==> src/rtl/rr_grant_sched_pkg.sv <==
// Shared types and helpers for the round-robin grant scheduler.
// Holds the state encoding, requester-count derivation and rotate-priority select.
package rr_grant_sched_pkg;

  localparam logic ST_IDLE = 1'b0;
  localparam logic ST_BUSY = 1'b1;

  typedef enum logic {
    IDLE = ST_IDLE,
    BUSY = ST_BUSY
  } state_e;

  function automatic int num_req(input int idx_width);
    return 1 << idx_width;
  endfunction

  // First set bit of req searching ptr, ptr+1, ... modulo n; n is a power of two.
  function automatic logic [31:0] rr_select(
    input logic [31:0] req,
    input int unsigned ptr,
    input int unsigned n
  );
    logic [31:0] sel;
    logic        found;
    int unsigned idx;
    sel   = '0;
    found = 1'b0;
    idx   = 0;
    for (int unsigned i = 0; i < 32; i++) begin
      if (i < n) begin
        idx = (ptr + i) % n;
        if (!found && req[idx[4:0]]) begin
          sel[idx[4:0]] = 1'b1;
          found         = 1'b1;
        end
      end
    end
    return sel;
  endfunction

endpackage

==> src/rtl/rr_onehot_to_bin.sv <==
// One-hot to binary encoder for the grant index.
// All-zero input encodes to index 0.
import rr_grant_sched_pkg::*;

module rr_onehot_to_bin #(
  parameter  int IDX_WIDTH = 2,
  localparam int NUM_REQ   = num_req(IDX_WIDTH)
) (
  input  logic [NUM_REQ-1:0]   onehot,
  output logic [IDX_WIDTH-1:0] idx
);

  always_comb begin
    idx = '0;
    for (int i = 0; i < NUM_REQ; i++) begin
      if (onehot[i]) begin
        idx = idx | IDX_WIDTH'(i);
      end
    end
  end

endmodule

==> src/rtl/rr_grant_sched.sv <==
// Round-robin scheduler with bounded tenure, registered one-hot grant
// and binary grant index for a downstream mux select.
import rr_grant_sched_pkg::*;

module rr_grant_sched #(
  parameter  int IDX_WIDTH  = 2,
  parameter  int HOLD_WIDTH = 4,
  parameter  int MAX_HOLD   = 4,
  localparam int NUM_REQ    = num_req(IDX_WIDTH)
) (
  input  logic                 clk,
  input  logic                 rst_n,
  input  logic                 enable,
  input  logic [NUM_REQ-1:0]   req,
  output logic [NUM_REQ-1:0]   grant,
  output logic [IDX_WIDTH-1:0] grant_idx,
  output logic                 grant_valid
);

  localparam logic [HOLD_WIDTH-1:0] HOLD_LAST =
    HOLD_WIDTH'(MAX_HOLD - 1);

  state_e                state;
  state_e                state_n;
  logic [IDX_WIDTH-1:0]  ptr;
  logic [IDX_WIDTH-1:0]  ptr_n;
  logic [IDX_WIDTH-1:0]  owner;
  logic [IDX_WIDTH-1:0]  owner_n;
  logic [HOLD_WIDTH-1:0] hold_cnt;
  logic [HOLD_WIDTH-1:0] hold_n;
  logic [NUM_REQ-1:0]    grant_n;
  logic [IDX_WIDTH-1:0]  grant_idx_n;
  logic [NUM_REQ-1:0]    sel_oh;
  logic [NUM_REQ-1:0]    owner_oh;
  logic                  others;
  logic                  take_new;

  assign sel_oh = NUM_REQ'(rr_select(32'(req), 32'(ptr), NUM_REQ));

  assign owner_oh = NUM_REQ'(1) << owner;
  assign others   = |(req & ~owner_oh);

  always_comb begin
    state_n  = state;
    hold_n   = hold_cnt;
    grant_n  = grant;
    take_new = 1'b0;
    unique case (state)
      IDLE: begin
        if (enable && |req) begin
          grant_n  = sel_oh;
          hold_n   = '0;
          take_new = 1'b1;
          state_n  = BUSY;
        end
      end
      BUSY: begin
        hold_n = hold_cnt + 1'b1;
        if (!enable) begin
          grant_n = '0;
          hold_n  = '0;
          state_n = IDLE;
        end else if (!req[owner]) begin
          // Release wins over hold expiry; a newcomer is eligible here.
          if (|req) begin
            grant_n  = sel_oh;
            hold_n   = '0;
            take_new = 1'b1;
          end else begin
            grant_n = '0;
            hold_n  = '0;
            state_n = IDLE;
          end
        end else if (hold_cnt == HOLD_LAST) begin
          hold_n = '0;
          if (others) begin
            grant_n  = sel_oh;
            take_new = 1'b1;
          end
        end
      end
      default: begin
        state_n = IDLE;
        grant_n = '0;
        hold_n  = '0;
      end
    endcase
  end

  rr_onehot_to_bin #(
    .IDX_WIDTH(IDX_WIDTH)
  ) u_enc (
    .onehot(grant_n),
    .idx   (grant_idx_n)
  );

  always_comb begin
    owner_n = owner;
    ptr_n   = ptr;
    if (take_new) begin
      owner_n = grant_idx_n;
      ptr_n   = grant_idx_n + IDX_WIDTH'(1);
    end
  end

  always_ff @(posedge clk or negedge rst_n) begin
    if (!rst_n) begin
      state       <= IDLE;
      ptr         <= '0;
      owner       <= '0;
      hold_cnt    <= '0;
      grant       <= '0;
      grant_idx   <= '0;
      grant_valid <= 1'b0;
    end else begin
      state       <= state_n;
      ptr         <= ptr_n;
      owner       <= owner_n;
      hold_cnt    <= hold_n;
      grant       <= grant_n;
      grant_idx   <= grant_idx_n;
      grant_valid <= |grant_n;
    end
  end

endmodule

==> config.mk <==
export PLATFORM = asap7
export DESIGN_NAME = rr_grant_sched
export DESIGN_NICKNAME = d
export VERILOG_FILES = /design/src/rtl/rr_grant_sched_pkg.sv /design/src/rtl/rr_onehot_to_bin.sv /design/src/rtl/rr_grant_sched.sv
export SDC_FILE = /design/constraint.sdc
export NUM_CORES = 1
export LEC_CHECK = 0
export BUFFER_PORTS_ARGS = -buffer_cell BUFx2_ASAP7_75t_R
export CORE_AREA = 1.2 1.2 6.6 6.8
export CORNER = BC
export CTS_BUF_LIST = BUFx2_ASAP7_75t_R BUFx4_ASAP7_75t_R BUFx8_ASAP7_75t_R
export DETAILED_ROUTE_END_ITERATION = 7
export DIE_AREA = 0 0 7.8 8
export PLACE_DENSITY = 0.84
export SETUP_SLACK_MARGIN = 5.0
export SYNTH_ARGS = -nofsm -noshare
export SYNTH_HDL_FRONTEND = slang
export SYNTH_SLANG_ARGS = --single-unit
==> constraint.sdc <==
# times in ps, capacitances in fF
create_clock -name clk -period 300 [get_ports clk]
set_input_delay 0 -clock clk [delete_from_list [all_inputs] [get_ports clk]]
set_output_delay 0 -clock clk [all_outputs]
set_load 1 [all_outputs]
# Word level (Yosys, flattened, before mapping)
# Index checks and enable logic that the tools add are counted.
[word_totals]
regBits = 16
out_inout_bits = 7
word_cells = 94
[op_classes]
addsub = 5
order_cmp = 9
n_eq_ne = 2
shift = 1
mux = 50
bitwise_logic = 6
reduce_logical = 14
[ops]
columns = ["cell", "count"]
rows = [
  ["$mux W4", 14],
  ["$lt A2 B6 Y1 const B", 4],
  ["$mux W1", 21],
  ["$pmux W4 S2", 2],
  ["$or A4 B4 Y4", 3],
  ["$reduce_or A4 Y1", 3],
  ["$bmux W1 S2", 5],
  ["$demux W1 S2", 4],
  ["$ge A2 B1 Y1 const B", 4],
  ["$logic_and A1 B1 Y1", 8],
  ["$add A2 B1 Y2 const B", 2],
  ["$add A2 B2 Y2 const B", 2],
  ["$add A4 B1 Y4 const B", 1],
  ["$and A4 B4 Y4", 1],
  ["$eq A4 B2 Y1 const B", 1],
  ["$mux W2", 2],
  ["$not A4 Y4", 1],
  ["$pmux W1 S2", 2],
  ["$shl A1 B2 Y4 const A", 1],
  ["$logic_not A1 Y1", 3],
  ["$lt A2 B3 Y1 const B", 1],
  ["$ne A2 B2 Y1 const B", 1],
  ["$not A1 Y1", 1],
]

# Longest topological paths before layout
# Gate-level depths: netlist of the first run.
[depth]
word_depth = 21
mapped_depth = 10
mapped_depth_nobuf = 8

# Hierarchy
# A second synthesis of the first run with hierarchy kept.
[unflattened]
cells_unflattened = 97
area_unflattened_um2 = 13.734
[modules_own_cells]
columns = ["mod", "n_inst", "cells_each", "area_each_um2", "seq_area_each_um2"]
rows = [
  ["rr_grant_sched", 1, 95, 13.559, 6.065],
  ["rr_onehot_to_bin", 1, 2, 0.175, 0.000],
]

# Worst setup path before layout of the first run
# Ideal clock, no wire load.
[synth_timing]
kind = "flip-flop to flip-flop"
from = "reg owner[0]"
to = "reg ptr[1]"
setup_time_ps = 14.7
arrival_time_ps = 204.5
t_required_ps = 285.3
setup_slack_ps = 80.8
stages_incl_launch_ff = 11
cell_sequence = "DFFASRHQNx1 BUFx6f NAND2x1 OA211x2 AOI211x1 OA21x2 AO21x2 AO22x2 BUFx6f XOR2x1 AO22x2"
[synth_rtl]
columns = ["element", "line_no", "rtl"]
rows = [
  ["start: declaration", "rr_grant_sched.sv:27", "logic [IDX_WIDTH-1:0] owner;"],
  ["start signal: assignment", "rr_grant_sched.sv:118", "owner <= owner_n;"],
  ["$shl A1 B2 Y4", "rr_grant_sched.sv:40", "assign owner_oh = NUM_REQ'(1) << owner;"],
  ["$not A4 Y4", "rr_grant_sched.sv:41", "assign others = |(req & ~owner_oh);"],
  ["$and A4 B4 Y4", "rr_grant_sched.sv:41", ""],
  ["$reduce_or A4 Y1", "rr_grant_sched.sv:41", ""],
  ["$mux W4", "rr_grant_sched.sv:76", "if (others) begin"],
  ["$mux W4", "rr_grant_sched.sv:74", "end else if (hold_cnt == HOLD_LAST) begin"],
  ["$mux W4 (*)", "rr_grant_sched.sv:63", "end else if (!req[owner]) begin"],
  ["$mux W4 (*)", "rr_grant_sched.sv:59", "if (!enable) begin"],
  ["$pmux W4 S2 (*)", "rr_grant_sched.sv:48", "unique case (state)"],
  ["net grant_n[2]", "rr_grant_sched.sv:31", "logic [NUM_REQ-1:0] grant_n;"],
  ["$mux W2 (*) (2 in series)", "rr_onehot_to_bin.sv:16", "if (onehot[i]) begin"],
  ["$add A2 B1 Y2 (*)", "rr_grant_sched.sv:102", "ptr_n = grant_idx_n + IDX_WIDTH'(1);"],
  ["end signal: assignment", "rr_grant_sched.sv:117", "ptr <= ptr_n;"],
  ["end: declaration", "rr_grant_sched.sv:25", "logic [IDX_WIDTH-1:0] ptr;"],
]
# Mark *: on every way through the listed nets, which the timed path passes. The rest lies on a longest branch. The select of a mux whose other input is x is not followed.
# A chain may end at the register's enable or synchronous reset.

# Worst setup path in the final report of the first run
[layout_timing]
from = "reg owner[0]"
to = "reg ptr[1]"
[layout_between]
elab_chain_len = 13
[layout_lines]
columns = ["element", "line_no"]
rows = [
  ["$shl A1 B2 Y4", "rr_grant_sched.sv:40"],
  ["$not A4 Y4", "rr_grant_sched.sv:41"],
  ["$and A4 B4 Y4", "rr_grant_sched.sv:41"],
  ["$reduce_or A4 Y1", "rr_grant_sched.sv:41"],
  ["$mux W4", "rr_grant_sched.sv:76"],
  ["$mux W4", "rr_grant_sched.sv:74"],
  ["$mux W4 (*)", "rr_grant_sched.sv:63"],
  ["$mux W4 (*)", "rr_grant_sched.sv:59"],
  ["$pmux W4 S2 (*)", "rr_grant_sched.sv:48"],
  ["net grant_n[1]", "rr_grant_sched.sv:31"],
  ["$mux W1 (*)", "rr_onehot_to_bin.sv:16"],
  ["$mux W2 (*) (2 in series)", "rr_onehot_to_bin.sv:16"],
  ["$add A2 B1 Y2 (*)", "rr_grant_sched.sv:102"],
]
# Marked as above.

==> impl_metrics.toml, run 1 <==
[global_route]
grt_pass1_wl_um = 399
grt_max_degree = 17
gr-total-overflow = 0
grt_usage_pct = 4.81
grt_pass1_vias = 948

[setup_path]
cp_data_required_time_ps = 318
crit_arrival_ps = 264
rr_endpoint = "ptr[1]"
startpoint_type = "register"
path_max_fanout = 9
crit_type = "register to register"
end_kind = "register"
rr_startpoint = "owner[0]"
rr_worst_depth = 8
ff2ff_setup_slack_ps = 55

[logic_synthesis]
yosysTopAreaCell = "DFFASRHQNx1"
synthArstFlopShare_pct = 100
synth_area_um2 = 14.6
ys_seq_area_share_pct = 41.4
ys_ff_latch = 16
ys_types = 30
synthCells = 107
yosysMostFrequentCell = "INVx1"
yosys_warnings = 1
yosys-top-cells-area = "DFFASRHQNx1 41%, AO21x1 6.0%, INVx1 5.7%, OA21x2 5.6%, NOR2x1 5.4%"
synth_top_area_share_pct = 41.4
synthTopCellsByCount = "19 x INVx1, 16 x DFFASRHQNx1, 10 x AO21x1, 9 x NOR2x1, 8 x OA21x2"
ys.flop_type = "DFFASRHQNx1"
avgSynthCellArea_um2 = 0.137

[finish]
drive_gt1_share_pct = 29.9
nFillCells = 159
postLayoutCoreUtil_pct = 59.6
antenna_cells = 0
synthToLayoutAreaGrowth_pct = 17.5
nNetsFinal = 146

[routing]
antenna_left = 0
vias_per_cell = 5.64
dr.pass1.iters = 2
wire_per_inst_um = 1.29
wl_um = 229
vias = 999
route.detailed.drc = 0
drtIter0Drc = 31

[hold_path]
hp-class = "input port to register"
min_from = "enable"
holdPathEnd = "grant[1]"
holdPathStages = 4

[cts]
clk_latency_ps = 31
clockBufferDepth = 2
clock_sinks = 16
ctsResizeCount = 0
cts_tree = "built"
cts.clk_slew.worst_paths_ps = 19
h-tree-depth = 1
root_buffer = "BUFx2"
numCtsBuffers = 3

[die]
start_util_pct = 50.7
chipHeight_um = 8
fp.coreArea_um2 = 28.9
die_area_um2 = 62.4
num_rows = 20
dieWidth_um = 7.80
ios = 14

[place]
place.gp.congestion = 0.460
place_hpwl_um = 185
portBuffers = 13

[sta]
finClkSkew_ps = 2.16
finalCritPeriodShare_pct = 81.8
maxSlewHeadroom_pct = 80.3
fin_crit_ps = 245
fmax_ghz = 4.08
rsz0062_at_grt = "false"
hold_viol = 0
tns_ps = 0
finalMaxSlewViolations = 0
worst_pin_slew_ps = 63.1
setup_violations = 0

[power_and_ir_drop]
seqPwrFrac_pct = 42.5
power.switching_uw = 118
vdd_drop_max_v = 0.00786
clock_power_share_pct = 12.2
powerDensity_mw_per_mm2 = 17600
p_int_uw = 184
netSwitchingFraction_pct = 39.1
comb_power_share_pct = 45.4
leakage_uw = 0.00754
p_total_uw = 303

[run]
maxCapViolations = 0

[outcome]
outcome = "finished clean"
## layout by cell type (no fill, tap or decap), drive strengths merged, types with 3 or more instances in the layout
master / instances
BUF: 22
INV: 19
DFFASRHQN: 16
TIEHI: 16
AO21: 11
NOR2: 9
OA21: 8
NAND2: 6
AOI21: 4
AO22: 4
AND3: 3
OR3: 3
OR2: 3
## metal layers
layer | up-vias | share of wire (%) | global-route usage, % | wire length [µm]
M1 | 396 | - | - | -
M2 | 547 | 38 | 10.3 | 87
M3 | 46 | 51 | 9.92 | 116
M4 | 10 | 9.2 | 2.08 | 21
M5 | 0 | 1.7 | 1.17 | 4
M6 | 0 | 0 | 0 | 0
M7 | - | 0 | 0 | 0
## timing repair
action | in CTS | in global routing
hold endpoints to repair | 21 | 0
setup endpoints to repair | 0 | 0
setup buffers | 0 | 0
hold buffers | 6 | 0
## worst max path at each step
stage	start	endpoint	slack, ps	cells after the start
floorplan	owner[0]	ptr[1]	81	10
global placement	owner[0]	ptr[1]	67	8
detailed placement	owner[0]	ptr[1]	62	8
CTS	owner[0]	ptr[1]	59	8
global route	owner[0]	ptr[1]	50	8
finish	owner[0]	ptr[1]	55	8
## power by group through the flow
stage	logic (µW)	clock network, µW	registers (µW)
floorplan	136	0	120
global placement	134	0	129
detailed placement	135	0	130
CTS	138	37.7	128
global route	144	39.6	131
finish	137	36.9	128
## critical path: stages, from the launching register on
cell and delay [ps]:
DFFASRHQNx1 68, NOR2x1 17, AO21x1 18, AO32x1 22, OA21x2 22, OR2x2 28, OAI22x1 20, XOR2x1 18
AO22x2 16
## final cells by class
type / count / area (µm²) / share of cell area [%]
tie: 16 / 0.700 / 4.07
multi-input combinational: 64 / 6.84 / 39.7
clock buffer: 3 / 0.219 / 1.27
sequential: 16 / 6.07 / 35.3
timing repair buffer: 19 / 1.39 / 8.05
tap: 40 / 1.17 / 6.78
inverter: 19 / 0.831 / 4.83
## flip-flops by register name, summed over array words and instances, names as in the netlist
signal and cells:
grant 4, grant_idx 2, grant_valid 1, hold_cnt 4, owner 2, ptr 2, state 1
## stage by stage
step / hold slack, ps / area (µm²) / setup WS (ps) / cells
6_report: 1.12 / 17.2 / 54.6 / 177
5_1_grt: 0.706 / 17.2 / 50.0 / 177
4_1_cts: 0.424 / 17.2 / 58.8 / 177
3_5_place_dp: 6.23 / 16.5 / 62.5 / 168
3_3_place_gp: 6.42 / 16.5 / 66.9 / 168
2_1_floorplan: -16.9 / 15.3 / 80.8 / 122
## logic make-up after synthesis
| logic type | share of synthesized area (%) |
|---|---|
| DFF | 41.4 |
| xor gates and xnor gates | 2.29 |
| and+or+nand+nor | 16.5 |
| buffers and inverters | 11.6 |
| AOI/OAI and AO/OA | 27.9 |
| other | 0.299 |
Note: power is estimated with default switching activity, not from simulation.
==> run 2, diff against run 1 <==
- PLACE_DENSITY: 0.84 -> 0.87
- clock period: 300 -> 220 ps (I/O delays scaled with it)
==> run 2 against run 1 <==
The flow now finishes with violations (negative setup slack). Sequential share of layout area fell by 2.1 points. Cell count rose by 6.2%. Combinational power rose by 80%. Core utilization rose by 3.8 points. Worst hold slack improved by 3.5 ps. Flip-flop and latch count did not move. Wire length rose by 19%. Critical endpoint unchanged. Largest cell class unchanged. Largest power group unchanged. Highest routed layer unchanged.
==> impl_metrics.toml, run 2 (synthesis gave the netlist of run 1 again) <==
[cts]
clk_latency_ps = 32
h-tree-depth = 1
cts.clk_slew.worst_paths_ps = 21
numCtsBuffers = 3
cts_tree = "built"
root_buffer = "BUFx2"
clockBufferDepth = 2
clock_sinks = 16

[place]
dp_cells = 172
place.gp.congestion = 0.531
place_hpwl_um = 203
placed_area_um2 = 17.0
portBuffers = 13

[routing]
vias = 1056
route.detailed.drc = 0
drtIter0Drc = 20
top_layer = "M5"
antenna_left = 0
wl_um = 272
wl_m4_um = 27
vias_per_cell = 5.62
wire_per_inst_um = 1.45
dr.pass1.iters = 2
m3_length_um = 147
wl_m2_um = 88

[global_route]
gr-total-overflow = 0
grt_pass1_wl_um = 469
grt_pass1_vias = 1085
grt_max_degree = 17
grt_usage_pct = 5.72

[outcome]
violations = "negative setup slack"
outcome = "finished with violations"

[sta]
finalMaxSlewViolations = 0
hold_ws_ps = 4.64
finClkSkew_ps = 2.46
finalCritPeriodShare_pct = 100
fmax_ghz = 4.54
worst_slack_ps = -0.251
setup_violations = 1
hold_viol = 0
rsz0062_at_grt = "true"
worst_pin_slew_ps = 51.1
fin_crit_ps = 220
tns_ps = -0.251
maxSlewHeadroom_pct = 84.0

[die]
ios = 14
dieWidth_um = 7.80
die_area_um2 = 62.4
chipHeight_um = 8
num_rows = 20
fp.coreArea_um2 = 28.9
start_util_pct = 50.7

[finish]
antenna_cells = 0
final_cells = 188
synthToLayoutAreaGrowth_pct = 25.1
design_area_um2 = 18.3
largest_registers = "grant (4), hold_cnt (4)"
nNetsFinal = 156
postLayoutCoreUtil_pct = 63.4
layout_common_cells = "23 x BUFx2, 19 x INVx1, 16 x DFFASRHQNx1, 16 x TIEHIx1, 10 x AO21x1"
final_common_cell = "BUFx2"
drive_gt1_share_pct = 35.8

[setup_path]
path_max_fanout = 9
crit_arrival_ps = 240
end_kind = "register"
critPathBufInv = 1
cpMostUsedCell = "AO22x2"
slowest_delay_ps = 45
cp_data_required_time_ps = 240
cpLargestDelayFamily = "compound AO/OA/AOI/OAI gates"
path_cells = "BUFx6f -> NAND2x1 -> OA211x2 -> AOI211x1 -> OA21x2 -> AO21x2 -> AO22x2 -> XOR2x1 -> AO22x2"
crit_type = "register to register"
slowest_stage = "DFFASRHQNx1"
startpoint_type = "register"

[power_and_ir_drop]
clock_power_share_pct = 15.3
comb_power_share_pct = 51.3
p_int_uw = 305
seqPwrFrac_pct = 33.4
vdd_drop_max_v = 0.0122
leakage_uw = 0.00852
power.switching_uw = 178
netSwitchingFraction_pct = 36.8
powerDensity_mw_per_mm2 = 26300

[hold_path]
hp-class = "input port to register"

[run]
maxCapViolations = 0
[run 2: cell types whose count changed in the layout (fill, tap and decap cells not counted)]
cell	delta
AO22x2	+1
BUFx2	+1
BUFx8	+1
BUFx3	+8
BUFx6f	+1
AO22x1	-1
[run 2: cell type report]
type                       instances  area [µm²]
fill                             151        10.6
multi-input combinational         64        6.85
sequential                        16        6.07
timing repair buffer              29        2.30
tap                               40        1.17
inverter                          19       0.831
tie                               16       0.700
clock buffer                       4       0.394
[run 2: layer usage]
layer | global-route usage [%] | vias to the layer above
M1 | - | 417
M2 | 11.6 | 563
M3 | 12.7 | 65
M4 | 1.55 | 11
M5 | 1.69 | 0
M6 | 0 | 0
M7 | 0 | -
[run 2: repair_timing]
item / in CTS / in global routing
pin swaps: 1 / 1
setup endpoints to repair: 3 / 4
hold buffers: 7 / 0
setup buffers: 3 / 2
endpoints found under the hold margin: 21 / 0
resized for setup: 0 / 1
[run 2: worst paths after layout]
| path | start | to | slack, ps | cells past startpoint |
|---|---|---|---|---|
| max | owner[0] | ptr[1] | -0.3 | 9 |
| min | req[3] | grant[0] | 5 | 4 |
| max reg2reg | owner[0] | ptr[1] | -0.3 | 9 |
| min reg2reg | grant[1] | grant[1] | 49 | 1 |
| max in group asynchronous | rst_n | grant_idx[0] | 202 | 4 |
| min in group asynchronous | rst_n | grant[0] | 6 | 4 |
[run 2: through the flow]
step	power, µW	setup WS, ps
2_1_floorplan	349	3.20
3_3_place_gp	378	6.13
3_5_place_dp	382	3.94
4_1_cts	472	0.743
5_1_grt	500	-6.49
6_report	482	-0.251
[run 2: tightest hold or removal path: cells and delay by family]
family	cells	cell delay, ps
compound gates	3	38
buf+inv	1	12
[run 2: power groups by stage]
| stage | clock network (µW) | logic, µW | registers, µW |
|---|---|---|---|
| floorplan | 0 | 185 | 164 |
| global placement | 0 | 214 | 164 |
| detailed placement | 0 | 217 | 164 |
| CTS | 74.7 | 237 | 160 |
| global route | 77.5 | 260 | 163 |
| finish | 74.0 | 247 | 161 |
==> run 3, diff against run 2 <==
- CORE_AREA: 1.2 1.2 6.6 6.8 -> 1.2 1.2 6.8 7
- DIE_AREA: 0 0 7.8 8 -> 0 0 8 8.2
- PLACE_DENSITY: 0.87 -> 0.83
==> run 3 against run 2 <==
Flip-flop and latch count stayed put. Die area is 5.1% higher. Register-to-register slack hardly changed. Sequential share of layout area is 0.053 points lower. Count of clock-buffer cells in the layout stayed put. Global-route usage is 0.63 points lower. Power hardly changed. The run still ends with negative setup slack unresolved. Wire length is 5.1% lower.
==> impl_metrics.toml, run 3 (synthesis gave the netlist of run 1 again) <==
[outcome]
outcome = "finished with violations"
violations = "negative setup slack"

[die]
start_util_pct = 49.2
fp.coreArea_um2 = 29.7
chipHeight_um = 8.20
dieWidth_um = 8
ios = 14
num_rows = 20
die_area_um2 = 65.6

[cts]
clock_sinks = 16
cts_tree = "built"
numCtsBuffers = 3
clockBufferDepth = 2
h-tree-depth = 1
root_buffer = "BUFx2"
clk_latency_ps = 32
cts.clk_slew.worst_paths_ps = 21

[setup_path]
crit_arrival_ps = 241
rr_worst_depth = 9
crit_type = "register to register"
cp_data_required_time_ps = 239
end_kind = "register"
path_max_fanout = 5
crit_start = "owner[0]"
startpoint_type = "register"
rr_startpoint = "owner[0]"

[finish]
final_common_cell = "BUFx2"
largest_registers = "grant (4), hold_cnt (4)"
antenna_cells = 0
nNetsFinal = 155
synthToLayoutAreaGrowth_pct = 25.3
layout_common_cells = "23 x BUFx2, 19 x INVx1, 16 x DFFASRHQNx1, 16 x TIEHIx1, 10 x AO21x1"
drive_gt1_share_pct = 36.1

[place]
place_hpwl_um = 210
place.gp.congestion = 0.462
portBuffers = 13

[sta]
worst_slack_ps = -1.52
fin_crit_ps = 222
fmax_ghz = 4.51
maxSlewHeadroom_pct = 84.4
hold_viol = 0
tns_ps = -1.52
setup_violations = 1
finClkSkew_ps = 2.91
finalCritPeriodShare_pct = 101
rsz0062_at_grt = "true"
finalMaxSlewViolations = 0
worst_pin_slew_ps = 49.8

[power_and_ir_drop]
powerDensity_mw_per_mm2 = 26300
leakage_uw = 0.00856
p_total_uw = 483
vdd_drop_max_v = 0.0163

[run]
maxCapViolations = 0

[global_route]
grt_usage_pct = 5.09
gr-total-overflow = 0
grt_pass1_wl_um = 438
grt_max_degree = 17
grt_pass1_vias = 974

[hold_path]
holdPathStages = 4
min_from = "enable"
hp-class = "input port to register"

[routing]
dr.pass1.iters = 2
drtIter0Drc = 9
wl_um = 258
wire_per_inst_um = 1.38
route.detailed.drc = 0
antenna_left = 0
vias_per_cell = 5.53
vias = 1035
-- run 3: critical path, cell delays in order (launching register included) --
cell and delay, ps:
DFFASRHQNx1 48, BUFx6f 18, NAND2x1 6, OA211x2 27, AOI211x1 13, OA21x2 22, AO21x2 20, AO22x2 22
XOR2x1 15, AO22x2 16
-- run 3: area by class of cell --
cell class                      instances  area (µm²)
Tap cell                               40        1.17
Multi-Input combinational cell         64        6.91
Inverter                               19       0.831
Tie cell                               16       0.700
Clock buffer                            4       0.394
Sequential cell                        16        6.07
Timing Repair Buffer                   28        2.27
Fill cell                             159        11.4
-- run 3: final timing paths --
path	end	slack, ps
max	ptr[1]	-2
min	grant[1]	2
max reg2reg	ptr[1]	-2
min reg2reg	grant[1]	48
max in group asynchronous	hold_cnt[2]	203
min in group asynchronous	grant[1]	4
-- run 3: what timing repair did --
| action | 4_1_cts | 5_1_grt |
|---|---|---|
| pin swaps | 5 | 2 |
| setup endpoints to repair | 2 | 5 |
| hold endpoints to repair | 21 | 0 |
| gates resized for setup | 1 | 3 |
| cloned | 1 | 0 |
| setup buffers | 4 | 1 |
| hold buffers | 6 | 0 |
-- run 3: metrics by stage --
step                setup slack [ps]  instance area, µm²  instances  util [%]  hold WS (ps)
global placement                7.03                16.9        171      56.7          6.28
detailed placement              1.32                16.9        171      56.7          5.92
floorplan                       3.20                15.3        122         -         -16.9
finish                         -1.52                18.3        187      61.7          1.84
CTS                           -0.842                18.1        186      61.0          1.55
global route                   -7.18                18.3        187      61.7          2.14
-- run 3: power by group --
part           switching, µW  internal (µW)
combinational            113            133
sequential              29.4            134
clock                   34.9           38.8
total                    177            305
-- run 3: routing by layer --
| layer | track usage [%] | wire [µm] | up-vias |
|---|---|---|---|
| M7 | 0 | 0 | - |
| M6 | 0 | 0 | 0 |
| M5 | 0.952 | 5 | 0 |
| M4 | 2.42 | 28 | 6 |
| M3 | 10.4 | 128 | 65 |
| M2 | 11.0 | 96 | 550 |
| M1 | - | - | 414 |
